$ cat config.mk
export PLATFORM = asap7
export DESIGN_NAME = serial_add_ctrl
export DESIGN_NICKNAME = d
export VERILOG_FILES = /design/src/rtl/serial_add_ctrl.sv
export SDC_FILE = /design/constraint.sdc
export NUM_CORES = 1
export LEC_CHECK = 0
export ABC_AREA = 1
export BUFFER_PORTS_ARGS = -buffer_cell BUFx2_ASAP7_75t_R
export CAP_MARGIN = 20
export CORE_UTILIZATION = 52
export CORNER = BC
export CTS_CLUSTER_DIAMETER = 50
export DETAILED_ROUTE_END_ITERATION = 16
export GPL_TIMING_DRIVEN = 0
export PLACE_DENSITY = 0.86
export SLEW_MARGIN = 25
export SYNTH_ARGS = -nofsm -noshare
export SYNTH_HDL_FRONTEND = slang
export SYNTH_SLANG_ARGS = --single-unit
$ cat constraint.sdc
# times in ps, capacitances in fF
create_clock -name clk -period 145 [get_ports clk]
set_input_delay 29 -clock clk [delete_from_list [all_inputs] [get_ports clk]]
set_output_delay 29 -clock clk [all_outputs]
set_load 1 [all_outputs]
$ cat src/rtl/serial_add_ctrl.sv
// serial_add_ctrl: bit-serial adder that reuses one full-adder cell for every bit position.
//   clk    - system clock, rising edge
//   rst_n  - asynchronous active-low reset
//   start  - begin one addition (accepted only in IDLE)
//   a, b   - operands, latched when start is accepted
//   cin    - carry-in, latched when start is accepted
//   busy   - high while bits are being added
//   done   - one-cycle pulse when sum/cout are valid
//   sum    - result a+b+cin modulo 2^WIDTH, held until the next accepted start
//   cout   - carry-out of the full-width addition

module FA (
    output logic s,
    output logic Carry_out,
    input  logic x,
    input  logic y,
    input  logic Carry_in
);
    assign s         = x ^ y ^ Carry_in;
    assign Carry_out = (x & y) | (Carry_in & (x ^ y));
endmodule

module serial_add_ctrl #(
    parameter int WIDTH = 8
) (
    input  logic             clk,
    input  logic             rst_n,
    input  logic             start,
    input  logic [WIDTH-1:0] a,
    input  logic [WIDTH-1:0] b,
    input  logic             cin,
    output logic             busy,
    output logic             done,
    output logic [WIDTH-1:0] sum,
    output logic             cout
);
    localparam int CW = $clog2(WIDTH);

    typedef enum logic [1:0] {IDLE, RUN, DONE} state_t;

    state_t           state;
    logic [WIDTH-1:0] a_sr;
    logic [WIDTH-1:0] b_sr;
    logic             carry;
    logic [CW-1:0]    cnt;
    logic             fa_s;
    logic             fa_co;

    FA u_fa (
        .s        (fa_s),
        .Carry_out(fa_co),
        .x        (a_sr[0]),
        .y        (b_sr[0]),
        .Carry_in (carry)
    );

    always_ff @(posedge clk or negedge rst_n) begin
        if (!rst_n) begin
            state <= IDLE;
            a_sr  <= '0;
            b_sr  <= '0;
            carry <= 1'b0;
            cnt   <= '0;
            sum   <= '0;
            cout  <= 1'b0;
            busy  <= 1'b0;
            done  <= 1'b0;
        end else begin
            case (state)
                IDLE: begin
                    if (start) begin
                        a_sr  <= a;
                        b_sr  <= b;
                        carry <= cin;
                        cnt   <= '0;
                        busy  <= 1'b1;
                        state <= RUN;
                    end
                end
                RUN: begin
                    // Result bits arrive LSB first, so they enter at the MSB and drift down.
                    a_sr  <= a_sr >> 1;
                    b_sr  <= b_sr >> 1;
                    sum   <= {fa_s, sum[WIDTH-1:1]};
                    carry <= fa_co;
                    cnt   <= cnt + 1'b1;
                    if (cnt == CW'(WIDTH - 1)) begin
                        cout  <= fa_co;
                        busy  <= 1'b0;
                        done  <= 1'b1;
                        state <= DONE;
                    end
                end
                DONE: begin
                    done  <= 1'b0;
                    state <= IDLE;
                end
                default: begin
                    busy  <= 1'b0;
                    done  <= 1'b0;
                    state <= IDLE;
                end
            endcase
        end
    end
endmodule

Word level (Yosys, flattened, before mapping)
Index checks and enable logic that the tools add are counted.
{"block": "classes", "mux": 16, "n_reduce_logical": 7, "eq_ne": 5, "n_bitwise": 7, "addsub": 1}
{"op": "8-bit one-hot mux with 2 select lines", "count": 2}
{"op": "8-bit 2-to-1 mux", "count": 2}
{"op": "2-bit AND reduction", "count": 4}
{"op": "3-bit one-hot mux with 2 select lines", "count": 1}
{"op": "1-bit 2-to-1 mux", "count": 4}
{"op": "2-bit 2-to-1 mux", "count": 2}
{"op": "2-bit != test, second input constant", "count": 2}
{"op": "1-bit one-hot mux with 2 select lines", "count": 2}
{"op": "2-bit one-hot mux with 2 select lines", "count": 1}
{"op": "3-bit by 1-bit adder with 3-bit output, second input constant", "count": 1}
{"op": "3-bit equality test, second input constant", "count": 1}
{"op": "3-bit 2-to-1 mux", "count": 1}
{"op": "1-bit one-hot mux with 3 select lines", "count": 1}
{"op": "3-bit AND reduction", "count": 1}
{"op": "1-bit AND", "count": 2}
{"op": "2-bit by 1-bit equality test with 1-bit output, second input constant", "count": 1}
{"op": "2-bit equality test, second input constant", "count": 1}
{"op": "2-bit zero test", "count": 1}
{"op": "1-bit inverter", "count": 2}
{"op": "2-bit nonzero test", "count": 1}
{"op": "1-bit bitwise XOR", "count": 2}
{"op": "1-bit OR", "count": 1}
{"block": "totals", "register_bits": 33}

Depth between registers and ports, before layout
Gate-level depths: netlist of the first run.
{"block": "depth", "depth_word": 4, "ltp_mapped": 6, "depth_no_buf": 5}

By module
From an unflattened synthesis of the first run, not the netlist that was laid out.
{"block": "unflattened", "hier_cells": 198, "area_unflattened_um2": 28.023}
{"module": "serial_add_ctrl", "cells_per_inst": 195, "area_each_um2": 27.673, "instances": 1}
{"module": "FA", "cells_per_inst": 3, "area_each_um2": 0.350, "instances": 1}

Worst setup path before layout of the first run
Ideal clock, no wire load.
{"block": "synth_path", "path_type": "register to register", "from": "register state[1]", "to": "register a_sr[1]", "arrival_time_ps": 145.1, "required_time_ps": 130.0, "setup_time_ps": 15.0, "synth_period_minus_slack_ps": 160.1, "stages_incl_launch_ff": 7, "path_buffers": 2, "path_slack_ps": -15.1, "path_cell_list": "DFFASRHQNx1 BUFx6f INVx8 AOI21x1 BUFx6f NOR2x1 AOI21x1"}
{"block": "synth_via", "elab_chain_cells": 3, "elab_cells_between_ends": 6, "cone_classes": "eq/ne (2); mux (1); reduce/logical (3)"}
{"element": "start: declaration", "line": "41", "text": "state_t state;"}
{"element": "start signal: assignment", "line": "59", "text": "state <= IDLE;"}
{"element": "start signal: assignment", "line": "77", "text": "state <= RUN;"}
{"element": "start signal: assignment", "line": "91", "text": "state <= DONE;"}
{"element": "2-bit by 1-bit equality test with 1-bit output / 2-bit zero test (equally long branches)", "line": "69", "text": "case (state)"}
{"element": "2-bit nonzero test (no line) / 2-bit != test (equally long branches)"}
{"element": "2-bit AND reduction (no line)"}
{"element": "end signal: assignment", "line": "82", "text": "a_sr <= a_sr >> 1;"}
{"element": "end: declaration", "line": "42", "text": "logic [WIDTH-1:0] a_sr;"}
Parallel ways exist; a longest one is shown, timed or not.
A chain may end at the register's enable or synchronous reset.

Worst setup path after layout of the first run
{"block": "layout_path", "from": "register state[1]", "to": "register a_sr[5]"}
The elaborated chain is that of the path after synthesis.

==> results of run 1 <==
## power groups by stage
stage / logic (mW) / clock network [mW] / registers (mW)
after CTS: 1.34 / 0.266 / 0.699
after floorplan: 1.04 / 0 / 0.698
after global placement: 1.19 / 0 / 0.706
after detailed placement: 1.20 / 0 / 0.711
after global routing: 1.48 / 0.277 / 0.705
final: 1.41 / 0.265 / 0.697
## sequential cells by signal, indices dropped and copies added, names as in the netlist
| signal | cells |
|---|---|
| a_sr | 8 |
| b_sr | 8 |
| busy | 1 |
| carry | 1 |
| cnt | 3 |
| cout | 1 |
| done | 1 |
| state | 2 |
| sum | 8 |
## worst register-to-register path: cells and delay by family (launching register included)
kind	cells	stage delay [ps]
simple gates	1	11
buf+inv	3	48
flops	1	46
compound gates	2	32
## repair_timing
item	4_1_cts	5_1_grt
endpoints found under the hold margin	1	1
setup buffers	12	7
hold buffers	1	1
pin swaps	2	1
cloned	2	0
setup endpoints to repair	31	25
resized for setup	12	7
## cell usage after synthesis
cell          n
BUFx6f        3
INVx2         1
OA21x2        1
XNOR2x2       1
FAx1          1
NOR2x1       41
NAND2x2       1
NAND3x1       1
AO21x1        8
AND2x2        1
BUFx3         1
OAI21x1       3
DFFASRHQNx1  33
BUFx4f        1
BUFx2         5
NAND2x1      22
AOI21x1      18
INVx1        32
NOR2x2        1
TIEHIx1       1
NOR3x1       16
OAI22x1       4
INVx8         1
## worst max-delay path by stage
stage,start,endpoint,cells after the start
final,state[1]$_DFFE_PN0P_,a_sr[5]$_DFFE_PN0P_,6
after CTS,state[1]$_DFFE_PN0P_,b_sr[3]$_DFFE_PN0P_,6
after global routing,state[1]$_DFFE_PN0P_,b_sr[3]$_DFFE_PN0P_,6
after detailed placement,state[1]$_DFFE_PN0P_,a_sr[5]$_DFFE_PN0P_,6
after floorplan,state[1]$_DFFE_PN0P_,a_sr[1]$_DFFE_PN0P_,6
after global placement,state[1]$_DFFE_PN0P_,a_sr[4]$_DFFE_PN0P_,6
## cell type report
class                   count  area, um2
inverters                  34       1.66
fillers                   257       14.3
well taps                  52       1.52
multi-input cells         119       13.2
plain buffers              10       1.27
tie cells                  33       1.44
clock buffers               8      0.904
flip-flops and latches     33       12.5
repair buffers             53       4.30
## per-stage QoR
stage	hold WS, ps	instance area (um2)
after floorplan	12.1	29.6
after global placement	39.2	33.3
after detailed placement	39.8	33.3
after CTS	0.145	35.9
after global routing	1.31	36.8
final	3.45	36.8
## layer usage
metal | part of all wire [%] | vias to the layer above | GRT usage, %
M6 | 0 | 0 | 0
M3 | 50 | 90 | 14.7
M1 | - | 749 | -
M4 | 9.0 | 21 | 3.00
M7 | 0 | - | 0
M5 | 4.1 | 0 | 2.84
M2 | 37 | 1010 | 15.3
## logic make-up (layout without fill, tap and decap cells)
group	Yosys count	in the layout	share of synthesized area (%)
flops	33	33	44.7
buf+inv	44	105	9.33
other cells	1	33	0.156
simple gates	83	83	30.8
fa+ha+maj	1	1	0.730
xor+xnor	1	1	0.573
compound gates	34	34	13.7
==> metrics.cfg, run 1 <==
[cts]
cts_max_path_buffers = 2
cts_max_level = 2
clkLatencyLatePin_ps = 37
clk_pin_slew_worst_paths_ps = 23
clock_sinks = 33
cts_tree = built
cts_made_buffers = 5
clockRootBuffer = BUFx2

[floorplan]
fp-row-count = 26
dieHeight_um = 9.34
num_io_pins = 31
core_area_um2 = 51.2
die_width_um = 9.34
start_util_pct = 54.7
die_area_um2 = 87.1

[synth]
syn_avg_cell_area_um2 = 0.142
ys_warn_count = 1
synth-seq-area-share_pct = 44.7
synth_top_area_share_pct = 44.7
synth_area_um2 = 28.0
ys_types = 23
ys_seq_elements = 33
netlist_instances = 197
synth.area.top_cells = DFFASRHQNx1 (45%), NOR2x1 (13%), NOR3x1 (9.2%)
synth_top_area_cell = DFFASRHQNx1

[detailed_routing]
vias = 1870
drtIter0Drc = 48
postRouteAntennaNets = 0
route.m3.wl_um = 244
wl_um = 489
vias_per_cell = 5.47
drc = 0
wl_m4_um = 44
wl_m2_um = 179
drt_first_pass_iters = 2
wl_per_cell_um = 1.43

[grt]
grt_max_degree = 34
grt_pass1_wl_um = 811
gr-total-overflow = 0
groute.usage.overall_pct = 7.32
grt_pass1_vias = 1801

[pwr]
seq_power_share_pct = 29.4
p_sw_mw = 1.01
combPwrFrac_pct = 59.5
p_per_area_nw_per_um2 = 64400
peakVddDrop_mv = 13.4
p_total_mw = 2.37
clockPowerShare_pct = 11.2
internal-power_mw = 1.36
power_leakage_nw = 17.7
sw_frac_of_total_pct = 42.4

[timing]
max_freq_mhz = 6720
setup_viol = 13
finalHoldViolCount = 0
slew_headroom_pct = 64.3
fin_crit_ps = 149
slew_violations = 0
tightest_slew_ps = 114
finalSetupTns_ps = -29.1
finalClockSkew_ps = 3.09
setup_ws_ps = -3.91
fin_crit_sh_pct = 103
rsz0062_at_grt = yes

[worst_setup_path]
crit_path_top_delay_cell = DFFASRHQNx1
reg2reg_from = state[1]$_DFFE_PN0P_
crit_arrival_ps = 174
crit_chain = BUFx6f -> INVx8 -> AOI21x1 -> BUFx6f -> NOR2x1 -> AOI21x1
ff2ff_setup_slack_ps = -4
rr_worst_depth = 6
critPathTopFamily = buffers and inverters
crit_path_start_kind = register
r2r_end = a_sr[5]$_DFFE_PN0P_
crit_path_end_kind = register
crit_fanout = 5
critPathBufInv = 3
crit_type = register to register
critPathMaxStageDelay_ps = 46
critPathRequiredTime_ps = 170

[final_layout]
fin_util_pct = 72.0
antennaDiodeCount = 0
area_delta_synth_final_pct = 31.6
mostFrequentLayoutCells = BUFx2 (38), NOR2x1 (36), DFFASRHQNx1 (33), TIEHIx1 (33), INVx1 (30)
final_common_cell = BUFx2
layout.nets = 310
drive_gt1_share_pct = 30.0
layout.cells.non_filler = 342

[status]
violations = setup timing
status = complete, but fails checks

[placement]
placed_cells = 311
io_buffers = 30
routabilityCongestion = 0.504
dp_slack_ps = -27.4
post-dp-hpwl_um = 337

[hold_path]
hold_path_class = input pin to register
hold_depth = 3
min_to = b_sr[5]$_DFFE_PN0P_
worstHoldStart = b[5]

[run]
cap_viol_max_count = 0

No activity file was read; power rests on OpenSTA's default activity.
==> inputs of run 2 (changes only) <==
- ABC_AREA: 1 -> 0
- CORE_UTILIZATION: 52 -> 51
- PLACE_DENSITY: 0.86 -> 0.85
==> run 2 against run 1 <==
  * The run still ends with setup timing unresolved
  * Final cell count decreased by 11%
  * Fmax fell by 5.3%
  * Clock power hardly changed
  * Clock skew hardly changed
  * Sequential power about the same
  * Critical path depth is 1 lower
  * Sequential share of layout area rose by 3.9 points
  * Synthesized cell count is 15% lower
  * Critical endpoint is now b_sr[4]$_DFFE_PN0P_
  * Highest routed layer unchanged
==> metrics.cfg, run 2 <==
[cts]
clkLatencyLatePin_ps = 38
cts_max_path_buffers = 2
clock_sinks = 33
clockRootBuffer = BUFx2
cts_made_buffers = 5
cts_max_level = 2
clk_pin_slew_worst_paths_ps = 23
cts_tree = built

[timing]
finalClockSkew_ps = 3.09
finalSetupTns_ps = -184
setup_ws_ps = -12.2
max_freq_mhz = 6360
fin_crit_ps = 157
finalHoldViolCount = 0
rsz0062_at_grt = yes
tightest_slew_ps = 110
slew_headroom_pct = 65.5
slew_violations = 0
fin_crit_sh_pct = 108
setup_viol = 21

[synth]
synth.area.top_cells = DFFASRHQNx1 (51%), OR3x1 (7.8%), AOI21x1 (7.6%)
synth_common_cells = DFFASRHQNx1 (33), INVx1 (32), OR3x1 (22)
synth_xor_area_share_pct = 0
synthArstFlopShare_pct = 100
synthAdderAreaFrac_pct = 0.828
syn_avg_cell_area_um2 = 0.148
synth-seq-area-share_pct = 50.8
synth_top_area_cell = DFFASRHQNx1
ys_warn_count = 1
synth_flop_cell = DFFASRHQNx1
synth_comb_area_leader = compound AO/OA/AOI/OAI gates
ys_seq_elements = 33
synth_area_um2 = 24.6
synth_top_area_share_pct = 50.8
yosysMostFrequentCell = DFFASRHQNx1
yosys.area_share.simple_pct = 10.9
ys_types = 24
synth-compound-area-share_pct = 26.0
netlist_instances = 167

[floorplan]
start_util_pct = 52.8
fp-row-count = 25
die_area_um2 = 80.1
dieHeight_um = 8.95
num_io_pins = 31
core_area_um2 = 46.7
die_width_um = 8.95

[final_layout]
mostFrequentLayoutCells = BUFx2 (36), DFFASRHQNx1 (33), TIEHIx1 (33), INVx1 (30), OR3x1 (21)
fillers = 247
antennaDiodeCount = 0
reg_top3 = a_sr (8), b_sr (8), sum (8)
stdcell_area_um2 = 33.0
area_delta_synth_final_pct = 34.0
layout.cells.non_filler = 303
final_common_cell = BUFx2
layout.nets = 273
drive_gt1_share_pct = 40.7

[pwr]
combPwrFrac_pct = 57.0
p_sw_uw = 787
clockPowerShare_pct = 11.8
seq_power_share_pct = 31.2
peakVddDrop_mv = 12.7
power_leakage_nw = 17.1
sw_frac_of_total_pct = 35.2
p_per_area_nw_per_um2 = 67700
internal-power_mw = 1.45

[detailed_routing]
vias = 1872
vias_per_cell = 6.18
drc = 0
drt_first_pass_iters = 2
wl_per_cell_um = 1.64
wl_um = 496
drtIter0Drc = 44
postRouteAntennaNets = 0

[worst_setup_path]
reg2reg_from = state[1]$_DFFE_PN0P_
crit_path_end_kind = register
crit_arrival_ps = 181
rr_worst_depth = 5
r2r_end = b_sr[4]$_DFFE_PN0P_
crit_fanout = 10
critPathLaunch = state[1]$_DFFE_PN0P_
crit_path_start_kind = register
critPathRequiredTime_ps = 169
crit_type = register to register
ff2ff_setup_slack_ps = -12

[hold_path]
hold_path_class = input pin to async pin

[grt]
gr-total-overflow = 0
grt_pass1_vias = 1697
grt_pass1_wl_um = 813
groute.usage.overall_pct = 8.31
grt_max_degree = 34

[status]
violations = setup timing
status = complete, but fails checks

[placement]
dp_slack_ps = -22.8
routabilityCongestion = 0.498
placed_cells = 279
post-dp-hpwl_um = 339
post_dp_cell_area_um2 = 29.9
io_buffers = 30

[run]
cap_viol_max_count = 0

## run 2: changes by cell type after synthesis, sizes merged, moves of 2 or more
| cell | before | now |
|---|---|---|
| OAI22 | 4 | 0 |
| NAND2 | 23 | 3 |
| AO22 | 0 | 4 |
| OR3 | 0 | 22 |
| NOR2 | 42 | 1 |
| OA21 | 1 | 13 |
| OA211 | 0 | 15 |
| AO21 | 8 | 4 |
| AOI21 | 18 | 16 |
| NOR3 | 16 | 0 |
## run 2: through the flow
step	total power [mW]	util, %	hold WS [ps]
after floorplan	1.64	-	12.1
after global placement	1.78	64.1	38.6
after detailed placement	1.80	64.1	39.3
after CTS	2.19	69.9	6.58
after global routing	2.30	70.8	4.91
final	2.23	70.8	2.87
## run 2: final cells by class
class	instances	area, um2	share of cell area [%]
timing repair inverter	1	0.0875	0.265
timing repair buffer	44	3.70	11.2
multi-input combinational	89	9.48	28.7
tie	33	1.44	4.37
tap	50	1.46	4.42
buffer	11	1.84	5.56
clock buffer	8	0.904	2.74
sequential	33	12.5	37.9
inverter	34	1.60	4.86
## run 2: cell families after synthesis
logic type / after synthesis
DFF: 33
AOI/OAI and AO/OA: 57
adders and majority gates: 1
and+or+nand+nor: 30
buffers and inverters: 45
other: 1
## run 2: what timing repair did
item | 4_1_cts | 5_1_grt
hold buffers | 0 | 0
setup buffers | 12 | 0
setup endpoints to repair | 27 | 28
gates resized for setup | 11 | 8
gates cloned | 3 | 1
pin swaps | 3 | 5
## run 2: worst max-delay path: stages, from the launching register on
cell         delay (ps)
DFFASRHQNx1          46
BUFx6f               20
AND2x2               22
BUFx4f               20
OA211x2              25
AOI21x1              10
## run 2: worst max-delay path by stage
stage	endpoint	slack (ps)	depth (start not counted)
3_5_place_dp	b_sr[3]$_DFFE_PN0P_	-23	4
4_1_cts	b_sr[2]$_DFFE_PN0P_	-8	6
2_1_floorplan	a_sr[0]$_DFFE_PN0P_	-13	4
3_3_place_gp	b_sr[4]$_DFFE_PN0P_	-22	4
5_1_grt	b_sr[2]$_DFFE_PN0P_	-15	6
6_report	b_sr[4]$_DFFE_PN0P_	-12	5
## run 2: metal layers
| layer | up-vias | track usage, % | routed length (um) |
|---|---|---|---|
| M1 | 693 | - | - |
| M2 | 1029 | 17.8 | 160 |
| M3 | 125 | 17.1 | 260 |
| M4 | 25 | 3.04 | 57 |
| M5 | 0 | 2.64 | 18 |
| M6 | 0 | 0 | 0 |
| M7 | - | 0 | 0 |
## run 2: power groups by stage
stage	clock, mW	combinational (mW)	sequential, mW
after global placement	0	1.07	0.711
after global routing	0.275	1.32	0.704
after CTS	0.265	1.24	0.693
after detailed placement	0	1.09	0.716
after floorplan	0	0.936	0.700
final	0.265	1.27	0.697
